--- src/rtl/dec_pkg.sv ---
// -----------------------------------------------------------------------------
// dec_pkg
// Shared constants and types for the 5-to-32 row/word-line select decoder.
//   DEC_IN_W  : width of the binary index
//   DEC_OUT_W : width of the one-hot select vector (2**DEC_IN_W)
//   sel_t     : one-hot select vector type used by array periphery consumers
// -----------------------------------------------------------------------------
package dec_pkg;

  localparam int DEC_IN_W  = 5;
  localparam int DEC_OUT_W = 32;

  typedef logic [DEC_OUT_W-1:0] sel_t;

endpackage : dec_pkg

--- src/rtl/onehot_dec.sv ---
// -----------------------------------------------------------------------------
// onehot_dec
// Purely combinational, enable-gated binary-to-one-hot decoder.
//   en  : decode enable; 0 forces all select lines low
//   din : binary index
//   sel : one-hot select (bit din set when en=1), all-zero when en=0
// -----------------------------------------------------------------------------
module onehot_dec #(
  parameter int IN_W  = 5,
  parameter int OUT_W = 32
) (
  input  logic             en,
  input  logic [IN_W-1:0]  din,
  output logic [OUT_W-1:0] sel
);

  always_comb begin
    // NOTE: default assignment first so every path drives sel; no latch is inferred.
    sel = '0;
    if (en) begin
      sel = OUT_W'(1) << din;
    end
  end

endmodule : onehot_dec

--- src/rtl/decoder_5to32.sv ---
// -----------------------------------------------------------------------------
// decoder_5to32
// Registered 5-to-32 one-hot decoder with enable. One clock of latency; the
// select lines come straight from flops so they are glitch-free.
//   clk        : rising-edge clock
//   rst_n      : asynchronous active-low reset, clears dout and dout_valid
//   en         : decode enable; 0 drives all select lines inactive
//   din        : binary index to decode
//   dout       : registered one-hot select, active-high
//   dout_valid : registered copy of en; 1 when dout holds a decoded value
// -----------------------------------------------------------------------------
module decoder_5to32
  import dec_pkg::*;
#(
  parameter int IN_W  = DEC_IN_W,
  parameter int OUT_W = DEC_OUT_W
) (
  input  logic             clk,
  input  logic             rst_n,
  input  logic             en,
  input  logic [IN_W-1:0]  din,
  output logic [OUT_W-1:0] dout,
  output logic             dout_valid
);

  // A full decode needs exactly one output line per index value.
  if (OUT_W != (1 << IN_W)) begin : g_bad_width
    $fatal(1, "decoder_5to32: OUT_W (%0d) must equal 2**IN_W (%0d)", OUT_W, 1 << IN_W);
  end

  logic [OUT_W-1:0] sel_next;

  onehot_dec #(
    .IN_W (IN_W),
    .OUT_W(OUT_W)
  ) u_onehot_dec (
    .en (en),
    .din(din),
    .sel(sel_next)
  );

  always_ff @(posedge clk or negedge rst_n) begin
    // NOTE: non-blocking assignments keep every flop updating from pre-edge values.
    if (!rst_n) begin
      dout       <= '0;
      dout_valid <= 1'b0;
    end else begin
      dout       <= sel_next;
      dout_valid <= en;
    end
  end

  // Index must be fully known whenever a decode is requested.
  a_din_known: assert property (@(posedge clk) disable iff (!rst_n)
    en |-> !$isunknown(din))
    else $error("decoder_5to32: X/Z on din while en=1");

  // Never more than one select line active.
  a_onehot0: assert property (@(posedge clk) disable iff (!rst_n)
    $onehot0(dout))
    else $error("decoder_5to32: dout not one-hot/zero: %h", dout);

  // A line is active exactly when the output is marked valid.
  a_valid_consistent: assert property (@(posedge clk) disable iff (!rst_n)
    (dout != '0) == dout_valid)
    else $error("decoder_5to32: dout/dout_valid disagree: %h/%b", dout, dout_valid);

endmodule : decoder_5to32

--- config.mk ---
export PLATFORM = asap7
export DESIGN_NAME = decoder_5to32
export DESIGN_NICKNAME = d
export VERILOG_FILES = /design/src/rtl/dec_pkg.sv /design/src/rtl/onehot_dec.sv /design/src/rtl/decoder_5to32.sv
export SDC_FILE = /design/constraint.sdc
export NUM_CORES = 1
export LEC_CHECK = 0
export ABC_AREA = 0
export BUFFER_PORTS_ARGS = -buffer_cell BUFx2_ASAP7_75t_R
export CORE_UTILIZATION = 45
export CORNER = BC
export CTS_CLUSTER_DIAMETER = 50
export CTS_CLUSTER_SIZE = 30
export DETAILED_ROUTE_END_ITERATION = 12
export PLACE_DENSITY = 0.8
export SLEW_MARGIN = 25
export SYNTH_ARGS = -nofsm -noshare
export SYNTH_HDL_FRONTEND = slang
export SYNTH_HIERARCHICAL = 1
export SYNTH_MINIMUM_KEEP_SIZE = 0
export SYNTH_SLANG_ARGS = --single-unit
--- constraint.sdc ---
# times in ps, capacitances in fF
create_clock -name clk -period 155 [get_ports clk]
set_input_delay 46.5 -clock clk [delete_from_list [all_inputs] [get_ports clk]]
set_output_delay 46.5 -clock clk [all_outputs]
set_load 2 [all_outputs]
==> results of run 1 <==
-- power groups by stage --
| stage | registers (W) | logic (W) | clock network [W] |
|---|---|---|---|
| floorplan | 0.000191 | 0.0000346 | 0 |
| global placement | 0.000191 | 0.0000501 | 0 |
| detailed placement | 0.000191 | 0.0000506 | 0 |
| CTS | 0.000185 | 0.0000507 | 0.000168 |
| global route | 0.000185 | 0.0000567 | 0.000178 |
| finish | 0.000185 | 0.0000535 | 0.000166 |
-- logic make-up after synthesis --
family	after synthesis	share of synthesized area (%)
buf+inv	42	15.8
flops	33	62.8
simple gates	44	21.2
other cells	1	0.219
-- metrics by stage --
step                hold slack, ps  setup TNS (ps)  utilization (%)
global placement              55.4               0             59.4
floorplan                     29.6               0                -
finish                        13.7               0             62.7
global route                  10.3           -9.52             62.7
detailed placement            55.2               0             59.4
CTS                           13.2               0             60.8
-- worst max-delay path: cells and delay by family (launching register included) --
kind	cells	cell delay [ps]
buffers and inverters	2	20
DFF	1	48
-- sequential cells by signal, indices dropped and copies added (netlist names) --
signal and flops:
dout_valid 1, dout 32
-- worst max-delay path by stage --
stage / endpoint / slack (ps) / cells past startpoint
2_1_floorplan: dout[19] / 26 / 4
3_3_place_gp: dout[27] / 13 / 4
3_5_place_dp: dout[27] / 11 / 4
4_1_cts: dout_valid / 1 / 2
5_1_grt: dout_valid / -1 / 2
6_report: dout[29] / 3 / 2
-- layout make-up --
cell class	count	area [sq um]	share of cell area, %
Clock buffer	8	0.583	2.18
Tap cell	48	1.40	5.23
Multi-Input combinational cell	44	4.23	15.8
Sequential cell	33	12.5	46.7
Timing Repair Buffer	42	3.92	14.7
Tie cell	33	1.44	5.39
Inverter	38	2.68	10.0
-- layer usage --
layer / share of wire [%] / global-route usage, % / vias to the layer above / wire length, um
M3: 51 / 10.8 / 81 / 156
M2: 32 / 10.2 / 604 / 99
M7: 0 / 0 / - / 0
M5: 4.2 / 2.57 / 0 / 13
M6: 0 / 0 / 0 / 0
M4: 12 / 3.86 / 23 / 37
M1: - / - / 467 / -
-- layout by cell type, fill, tap and decap left out, drive strengths merged --
cell type | netlist | routed
AND3 | 11 | 11
BUF | 4 | 50
NOR2 | 2 | 2
AND2 | 22 | 22
AND5 | 1 | 1
INV | 38 | 38
AND4 | 8 | 8
DFFASRHQN | 33 | 33
TIEHI | 1 | 33
==> Flow_metrics.wiki, run 1 <==
{| class="wikitable"
! Metric !! Value
|-
| Run status || finished clean
|-
| Switching share of power || 33.7%
|-
| I/O pin total || 41
|-
| HPWL after detailed placement || 241 um
|-
| Headroom to the max-slew limit || 67.7%
|-
| Synthesized instance count || 120
|-
| Final Max Slew Viols || 0
|-
| Count of endpoints failing setup in the final report || 0
|-
| Drt first-iter violations || 7
|-
| Yosys top cell by area || DFFASRHQNx1_ASAP7_75t_R
|-
| Fin area || 26.8 sq um
|-
| Total clock buffers created by CTS || 5
|-
| CTS Sinks || 33
|-
| Placer Congestion || 0.505
|-
| Register share of total power || 45.8%
|-
| Share of layout cells above drive strength 1 || 60.6%
|-
| Placement-stage cell area || 25.4 sq um
|-
| Area share of the largest cell type after synthesis || 62.8%
|-
| Slowest cell on crit path || DFFASRHQNx1_ASAP7_75t_R
|-
| Maximum capacitance violations || 0
|-
| Fraction of the yosys area taken by sequential cells || 62.8%
|-
| Async SR Flop Fraction || 100%
|-
| Crit path time final || 152 ps
|-
| Internal Dissipation || 0.000268 W
|-
| Count of filler cells inserted in the layout || 231
|-
| Synth unique cells || 13
|-
| Transition time at the pin with the least slew margin || 103 ps
|-
| Post-CTS Hold Buffers || 0
|-
| Cells taking the most area after synthesis || DFFASRHQNx1_ASAP7_75t_R 63%, INVx3_ASAP7_75t_R 13%, AND2x2_ASAP7_75t_R 9.7%, AND4x2_ASAP7_75t_R 4.7%, AND3x1_ASAP7_75t_R 3.1%
|-
| Synth warnings || 33
|-
| Critical path arrival || 105 ps
|-
| Worst-case setup slack after placement || 10.6 ps
|-
| Post-CTS Setup Inserts || 0
|-
| Number of port buffers || 40
|-
| Most frequent cell after synthesis || INVx3_ASAP7_75t_R
|-
| Total count of hold-check failures in the final report || 0
|-
| Number of remaining DRC errors || 0
|-
| Per-instance average area after synthesis || 0.166 sq um
|-
| Post-CTS Resized || 0
|-
| Data required time of the critical path || 109 ps
|-
| Clock power frac || 41.0%
|-
| Post-Route WL || 307 um
|-
| Total core area || 42.7 sq um
|-
| Top cell types by occurrence after synthesis || 35 x INVx3_ASAP7_75t_R, 33 x DFFASRHQNx1_ASAP7_75t_R, 22 x AND2x2_ASAP7_75t_R
|-
| Height of the die || 8.66 um
|-
| Type of the setup path with the least slack || reg2out
|-
| PwrDens || 15100 mW/mm^2
|-
| Worst Hold Path Cells || 1
|-
| Largest incremental delay on the critical path || 48 ps
|-
| Startpoint of the tightest hold check path || en
|-
| Launching instance or port of the critical path || dout[29]
|-
| Tightest Hold Check Type || in2reg
|-
| Die outline area || 74.9 sq um
|-
| Cells traversed along the worst timing path || INVx3, BUFx3
|-
| Average wire length per cell after detail routing || 1.25 um
|-
| Core Rows || 24
|-
| Period utilisation layout || 98.0%
|-
| CTS Root Cell || BUFx2_ASAP7_75t_R
|-
| Kind of capture point of the worst setup path || output pin
|-
| Detailed-route via count || 1175
|-
| Post-route ant nets || 0
|-
| NumNets Final || 205
|-
| Via count of the first global-routing pass || 1173
|-
| Primary flip-flop cell chosen by synthesis mapping || DFFASRHQNx1_ASAP7_75t_R
|-
| Highest clock rate || 6580 MHz
|-
| Peak supply drop || 3360 uV
|-
| RSZ-0062 raised after global routing || yes
|-
| CTS H-Tree Depth || 2
|-
| Syn Std Cell Area || 19.9 sq um
|-
| Total instance count after detailed placement || 238
|-
| TritonCTS clock tree || built
|-
| Largest net degree at the start of global routing || 34
|-
| Synthesis-to-layout area growth || 34.3%
|-
| Final Total Pwr || 0.000404 W
|-
| GRT Total Usage || 5.56%
|-
| Die outline width || 8.66 um
|-
| Endpoint, Worst Hold || dout_valid
|-
| Number of buffers on the longest clock path || 2
|-
| Global-route wire length before repair || 520 um
|-
| Net load switching power || 0.000136 W
|-
| Part of the power in combinational logic || 13.2%
|-
| Starting Density || 46.7%
|-
| Drt via density || 4.78
|-
| Final setup margin || 3.04 ps
|-
| Drt pass-1 iters || 2
|-
| Count of state elements after synthesis || 33
|-
| ANT cells || 0
|-
| Worst Setup Start Kind || flop
|-
| Leakage power total || 13.3 nW
|-
| Leftover overflow at the end of global routing || 0
|-
| Clock transition time at the flip-flop clock pins of the worst setup and hold paths || 21 ps
|-
| Cell Count, Final, Fillers Out || 246
|-
| Maximum fanout along the worst path || 1
|}
Note: power is estimated with default switching activity, not from simulation.
==> run 2, diff against run 1 <==
--- a/config.mk
+++ b/config.mk
@@ -15,3 +15,3 @@
 export PLACE_DENSITY = 0.8
-export SLEW_MARGIN = 25
+export SLEW_MARGIN = 5
 export SYNTH_ARGS = -nofsm -noshare
==> constraint.sdc (replaced) <==
# times in ps, capacitances in fF
create_clock -name clk -period 155 [get_ports clk]
set_input_delay 31 -clock clk [delete_from_list [all_inputs] [get_ports clk]]
set_output_delay 31 -clock clk [all_outputs]
set_load 2 [all_outputs]
==> run 2 against run 1 <==
Power increased by 18%. Fmax increased by 9.5%. Largest cell class unchanged. Wire length increased by 2.6%. Largest power group is now clock.
==> Flow_metrics.wiki, run 2 (synthesized netlist as in run 1, its figures left out) <==
{| class="wikitable"
! Metric !! Value
|-
| Run status || finished clean
|-
| Total area of sequential cells || 12.5 sq um (unchanged)
|-
| RSZ-0062 raised after global routing || no
|-
| Placement-stage cell area || 25.2 sq um (-0.69%)
|-
| Total count of hold-check failures in the final report || 0 (unchanged)
|-
| CTS H-Tree Depth || 2 (unchanged)
|-
| Post-route ant nets || 0 (unchanged)
|-
| Die outline width || 8.66 um (unchanged)
|-
| Amount of wire on M4 after detailed routing || 27 um (-27%)
|-
| Final Max Slew Viols || 0 (unchanged)
|-
| Height of the die || 8.66 um (unchanged)
|-
| Count of endpoints failing setup in the final report || 0 (unchanged)
|-
| Highest clock rate || 7200 MHz (+9.5%)
|-
| Maximum fanout along the worst path || 1 (unchanged)
|-
| Global-route wire length before repair || 538 um (+3.5%)
|-
| NumNets Final || 204 (-0.49%)
|-
| GRT Total Usage || 5.75% (+0.19 points)
|-
| Placer Congestion || 0.495 (-2.0%)
|-
| Slowest cell on crit path || DFFASRHQNx1_ASAP7_75t_R
|-
| Share of layout cells above drive strength 1 || 60.4% (-0.20 points)
|-
| Total negative setup slack || 0 ps (unchanged)
|-
| Peak supply drop || 4120 uV (+23%)
|-
| Drt via density || 4.91 (+2.7%)
|-
| Area of the multi-input gates || 4.23 sq um (unchanged)
|-
| Number of buffers and inverters on the critical path || 2 (unchanged)
|-
| Kind of capture point of the worst setup path || output pin
|-
| Transition time at the pin with the least slew margin || 110 ps (+6.90 ps)
|-
| Total clock buffers created by CTS || 5 (unchanged)
|-
| Data required time of the critical path || 124 ps (+15 ps)
|-
| Length of routed wiring on M2 || 104 um (+5.1%)
|-
| Worst-case setup slack after placement || 22.9 ps (+12.3 ps)
|-
| Type of the setup path with the least slack || reg2out
|-
| Worst Setup Start Kind || flop
|-
| Final core area utilization || 61.3% (-1.4 points)
|-
| Most flop-heavy register || dout
|-
| Die outline area || 74.9 sq um (unchanged)
|-
| Headroom to the max-slew limit || 65.5% (-2.2 points)
|-
| ANT cells || 0 (unchanged)
|-
| Largest incremental delay on the critical path || 49 ps (about the same)
|-
| Final setup margin || 16.2 ps (+13.2 ps)
|-
| Top library cells by usage in the layout, fill and taps aside || 47 x BUFx2_ASAP7_75t_R, 35 x INVx3_ASAP7_75t_R, 33 x DFFASRHQNx1_ASAP7_75t_R, 33 x TIEHIx1_ASAP7_75t_R, 22 x AND2x2_ASAP7_75t_R
|-
| Leftover overflow at the end of global routing || 0 (unchanged)
|-
| Most common library cell in the layout ignoring fill and taps || BUFx2_ASAP7_75t_R
|-
| Detailed-route via count || 1202 (+2.3%)
|-
| M3 WL || 165 um (+5.8%)
|-
| Regs by FF count || dout x32, dout_valid x1
|-
| Crit path time final || 139 ps (-13.2 ps)
|-
| Number of port buffers || 40 (unchanged)
|-
| Largest delay contributor family on the critical path || flip-flops
|-
| CTS Sinks || 33 (unchanged)
|-
| Largest net degree at the start of global routing || 34 (unchanged)
|-
| Starting Density || 46.7% (unchanged)
|-
| Count of filler cells inserted in the layout || 241 (+4.3%)
|-
| I/O pin total || 41 (unchanged)
|-
| Maximum capacitance violations || 0 (unchanged)
|-
| Cells traversed along the worst timing path || INVx3, BUFx2
|-
| Fin area || 26.2 sq um (-2.3%)
|-
| Post-Route WL || 315 um (+2.6%)
|-
| Drt pass-1 iters || 3 (+1)
|-
| Period utilisation layout || 89.5% (-8.5 points)
|-
| CTS Root Cell || BUFx2_ASAP7_75t_R
|-
| Leakage power total || 11.9 nW (-10%)
|-
| Drt first-iter violations || 23 (+16)
|-
| Total core area || 42.7 sq um (unchanged)
|-
| HPWL after detailed placement || 246 um (+2.3%)
|-
| Number of buffers on the longest clock path || 2 (unchanged)
|-
| Clock transition time at the flip-flop clock pins of the worst setup and hold paths || 23 ps (+2 ps)
|-
| Via count of the first global-routing pass || 1250 (+6.6%)
|-
| Average wire length per cell after detail routing || 1.29 um (+3.0%)
|-
| Critical path arrival || 108 ps (+2 ps)
|-
| Number of remaining DRC errors || 0 (unchanged)
|-
| Tightest Hold Check Type || in2async
|-
| PwrDens || 18200 mW/mm^2 (+21%)
|-
| Core Rows || 24 (unchanged)
|-
| TritonCTS clock tree || built
|-
| Max FFs per register || 32 (unchanged)
|-
| Synthesis-to-layout area growth || 31.2%
|}
==> run 2: cell count changes in the layout (fill, tap and decap cells not counted), sizes merged <==
cell / change
BUF: -1
==> run 2: worst paths after layout <==
path | from | end | cells past startpoint
worst max-delay path | dout[23] | dout[23] | 2
worst min-delay path | rst_n | dout[26] | 1
max in group asynchronous | rst_n | dout[12] | 1
min in group clk | en | dout_valid | 2
==> run 2: metrics by stage <==
step	std cells	hold WS, ps	total power, W
after floorplan	152	14.1	0.000225
after global placement	236	39.9	0.000240
after detailed placement	236	40.0	0.000240
after CTS	245	8.55	0.000479
after global routing	245	7.83	0.000492
final	245	7.22	0.000476
==> run 2: final cells by class <==
| cell class | instances | share of cell area, % |
|---|---|---|
| multi-input cells | 44 | 16.2 |
| well taps | 48 | 5.35 |
| flip-flops and latches | 33 | 47.8 |
| tie cells | 33 | 5.52 |
| repair buffers | 41 | 11.4 |
| inverters | 38 | 10.3 |
| clock buffers | 8 | 3.46 |
==> run 2: per-layer routing <==
| layer | vias up | share of wire (%) | track usage [%] |
|---|---|---|---|
| M1 | 465 | - | - |
| M2 | 645 | 33 | 10.5 |
| M3 | 67 | 52 | 11.9 |
| M4 | 25 | 8.6 | 2.94 |
| M5 | 0 | 5.4 | 2.96 |
| M6 | 0 | 0 | 0 |
| M7 | - | 0 | 0 |
==> run 2: what timing repair did <==
action	in CTS	in global routing
hold buffers	1	0
resized for setup	0	0
endpoints found under the setup margin	0	0
setup buffers	0	0
hold endpoints to repair	1	0
==> run 2: report_power, final <==
group	internal [W]	switching [W]
combinational	0.0000147	0.0000354
sequential	0.000182	0.00000277
clock	0.000138	0.000103
==> run 3, diff against run 2 <==
SETUP_SLACK_MARGIN = 20.0   (was default)
==> run 3 against run 2 <==
Design area is 9.2% higher. Setup slack gained 1.1 ps. Sequential cell count unchanged. Die area unchanged. Critical path depth is the same. Combinational power is 12% higher. Hold slack lost 0.25 ps. Clock power about the same. Critical path type unchanged. Critical endpoint unchanged. Largest cell class unchanged.
==> Flow_metrics.wiki, run 3 (synthesized netlist as in run 1, its figures left out) <==
{| class="wikitable"
! Metric !! Value
|-
| Run status || finished clean
|-
| Total clock buffers created by CTS || 5 (unchanged)
|-
| Slowest cell on crit path || DFFASRHQNx1_ASAP7_75t_R
|-
| Highest metal layer with signal wires || M5
|-
| Max FFs per register || 32 (unchanged)
|-
| TritonCTS clock tree || built
|-
| Drt via density || 4.83 (-1.6%)
|-
| Number of buffers on the longest clock path || 2 (unchanged)
|-
| Share of layout cells above drive strength 1 || 60.4% (unchanged)
|-
| Critical path arrival || 107 ps (about the same)
|-
| Crit path time final || 138 ps (-1.12 ps)
|-
| Global-route wire length before repair || 547 um (+1.7%)
|-
| Type of the setup path with the least slack || reg2out
|-
| CTS Root Cell || BUFx2_ASAP7_75t_R
|-
| Cell Count, Final, Fillers Out || 245 (unchanged)
|-
| Length of routed wiring on M2 || 107 um (+2.9%)
|-
| Final core area utilization || 66.9% (+5.6 points)
|-
| Largest net degree at the start of global routing || 34 (unchanged)
|-
| Via count of the first global-routing pass || 1232 (-1.4%)
|-
| Die outline area || 74.9 sq um (unchanged)
|-
| Most common library cell in the layout ignoring fill and taps || INVx3_ASAP7_75t_R
|-
| Data required time of the critical path || 124 ps (about the same)
|-
| Synthesis-to-layout area growth || 43.3%
|-
| NumNets Final || 204 (unchanged)
|-
| Drt pass-1 iters || 3 (unchanged)
|-
| Total count of hold-check failures in the final report || 0 (unchanged)
|-
| Final setup margin || 17.3 ps (+1.12 ps)
|-
| Launching instance or port of the critical path || dout[23]
|-
| Number of buffers and inverters on the critical path || 2 (unchanged)
|-
| Leakage power total || 16.3 nW (+37%)
|-
| Die outline width || 8.66 um (unchanged)
|-
| Tightest Hold Check Type || in2async
|-
| Worst-case setup slack after placement || 22.9 ps (unchanged)
|-
| Total negative setup slack || 0 ps (unchanged)
|-
| Total core area || 42.7 sq um (unchanged)
|-
| Number of remaining DRC errors || 0 (unchanged)
|-
| Placer Congestion || 0.495 (unchanged)
|-
| Top library cells by usage in the layout, fill and taps aside || 35 x INVx3_ASAP7_75t_R, 33 x DFFASRHQNx1_ASAP7_75t_R, 33 x TIEHIx1_ASAP7_75t_R, 33 x BUFx6f_ASAP7_75t_R, 22 x AND2x2_ASAP7_75t_R
|-
| Maximum capacitance violations || 0 (unchanged)
|-
| Maximum fanout along the worst path || 1 (unchanged)
|-
| Count of endpoints failing setup in the final report || 0 (unchanged)
|-
| Most flop-heavy register || dout
|-
| Peak supply drop || 4020 uV (-2.3%)
|-
| Number of port buffers || 40 (unchanged)
|-
| Amount of wire on M4 after detailed routing || 27 um (unchanged)
|-
| Headroom to the max-slew limit || 66.3% (+0.77 points)
|-
| Core Rows || 24 (unchanged)
|-
| Largest delay contributor family on the critical path || flip-flops
|-
| CTS Sinks || 33 (unchanged)
|-
| Leftover overflow at the end of global routing || 0 (unchanged)
|-
| Largest incremental delay on the critical path || 49 ps (about the same)
|-
| Highest clock rate || 7260 MHz (+0.81%)
|-
| Post-route ant nets || 0 (unchanged)
|-
| Starting Density || 46.7% (unchanged)
|-
| Worst Setup Start Kind || flop
|-
| Post-Route WL || 318 um (+0.95%)
|-
| Drt first-iter violations || 6 (-74%)
|-
| Transition time at the pin with the least slew margin || 108 ps (-2.45 ps)
|-
| Height of the die || 8.66 um (unchanged)
|-
| Period utilisation layout || 88.8% (-0.72 points)
|-
| I/O pin total || 41 (unchanged)
|-
| Detailed-route via count || 1183 (-1.6%)
|-
| Regs by FF count || dout x32, dout_valid x1
|-
| Total instance count after detailed placement || 236 (unchanged)
|-
| HPWL after detailed placement || 246 um (unchanged)
|-
| Average wire length per cell after detail routing || 1.30 um (+0.95%)
|-
| Kind of capture point of the worst setup path || output pin
|-
| PwrDens || 16900 mW/mm^2 (-7.0%)
|-
| M3 WL || 165 um (unchanged)
|-
| RSZ-0062 raised after global routing || yes
|-
| Final Max Slew Viols || 0 (unchanged)
|-
| GRT Total Usage || 5.81% (+0.057 points)
|-
| Clock transition time at the flip-flop clock pins of the worst setup and hold paths || 23 ps (about the same)
|-
| CTS H-Tree Depth || 2 (unchanged)
|-
| Cells traversed along the worst timing path || INVx3, BUFx6f
|-
| ANT cells || 0 (unchanged)
|}
run 3: changes by cell type in the layout (fill, tap and decap cells not counted):
| cell | previous run | this run |
|---|---|---|
| BUFx2_ASAP7_75t_R | 47 | 14 |
| BUFx6f_ASAP7_75t_R | 0 | 33 |
run 3: worst max-delay path by stage:
stage                           to  slack [ps]  cells after the start
after floorplan           dout[19]          42                      4
after global placement    dout[22]          24                      4
after detailed placement  dout[22]          23                      4
after CTS                 dout[23]          17                      2
after global routing      dout[23]          13                      2
final                     dout[23]          17                      2
run 3: where the power goes:
group | switching [W] | internal, W | leakage [nW]
Combinational | 0.0000364 | 0.0000197 | 12.3
Sequential | 0.00000276 | 0.000182 | 3.32
Clock | 0.000105 | 0.000138 | 0.718
run 3: final cells by class:
| cell class | instances | area (sq um) |
|---|---|---|
| clock buffer | 8 | 0.904 |
| fill | 212 | 14.1 |
| inverter | 38 | 2.68 |
| multi-input combinational | 44 | 4.23 |
| sequential | 33 | 12.5 |
| tap | 48 | 1.40 |
| tie | 33 | 1.44 |
| timing repair buffer | 41 | 5.39 |
run 3: through the flow:
step / area, sq um / total power, W / hold slack [ps]
after global routing: 28.6 / 0.000499 / 7.74
after CTS: 28.2 / 0.000484 / 8.55
after global placement: 25.2 / 0.000240 / 39.9
after floorplan: 21.3 / 0.000225 / 14.1
after detailed placement: 25.2 / 0.000240 / 40.0
final: 28.6 / 0.000484 / 6.97
run 3: what timing repair did:
action / in CTS / in global routing
pin swaps: 0 / 0
gates resized for setup: 59 / 7
endpoints found under the setup margin: 33 / 33
setup buffers: 0 / 0
hold buffers: 1 / 0
endpoints found under the hold margin: 1 / 0
run 3: per-layer routing:
metal | track usage [%] | vias to the layer above
M7 | 0 | -
M6 | 0 | 0
M5 | 3.08 | 0
M4 | 2.94 | 24
M3 | 11.5 | 67
M2 | 11.1 | 627
M1 | - | 465
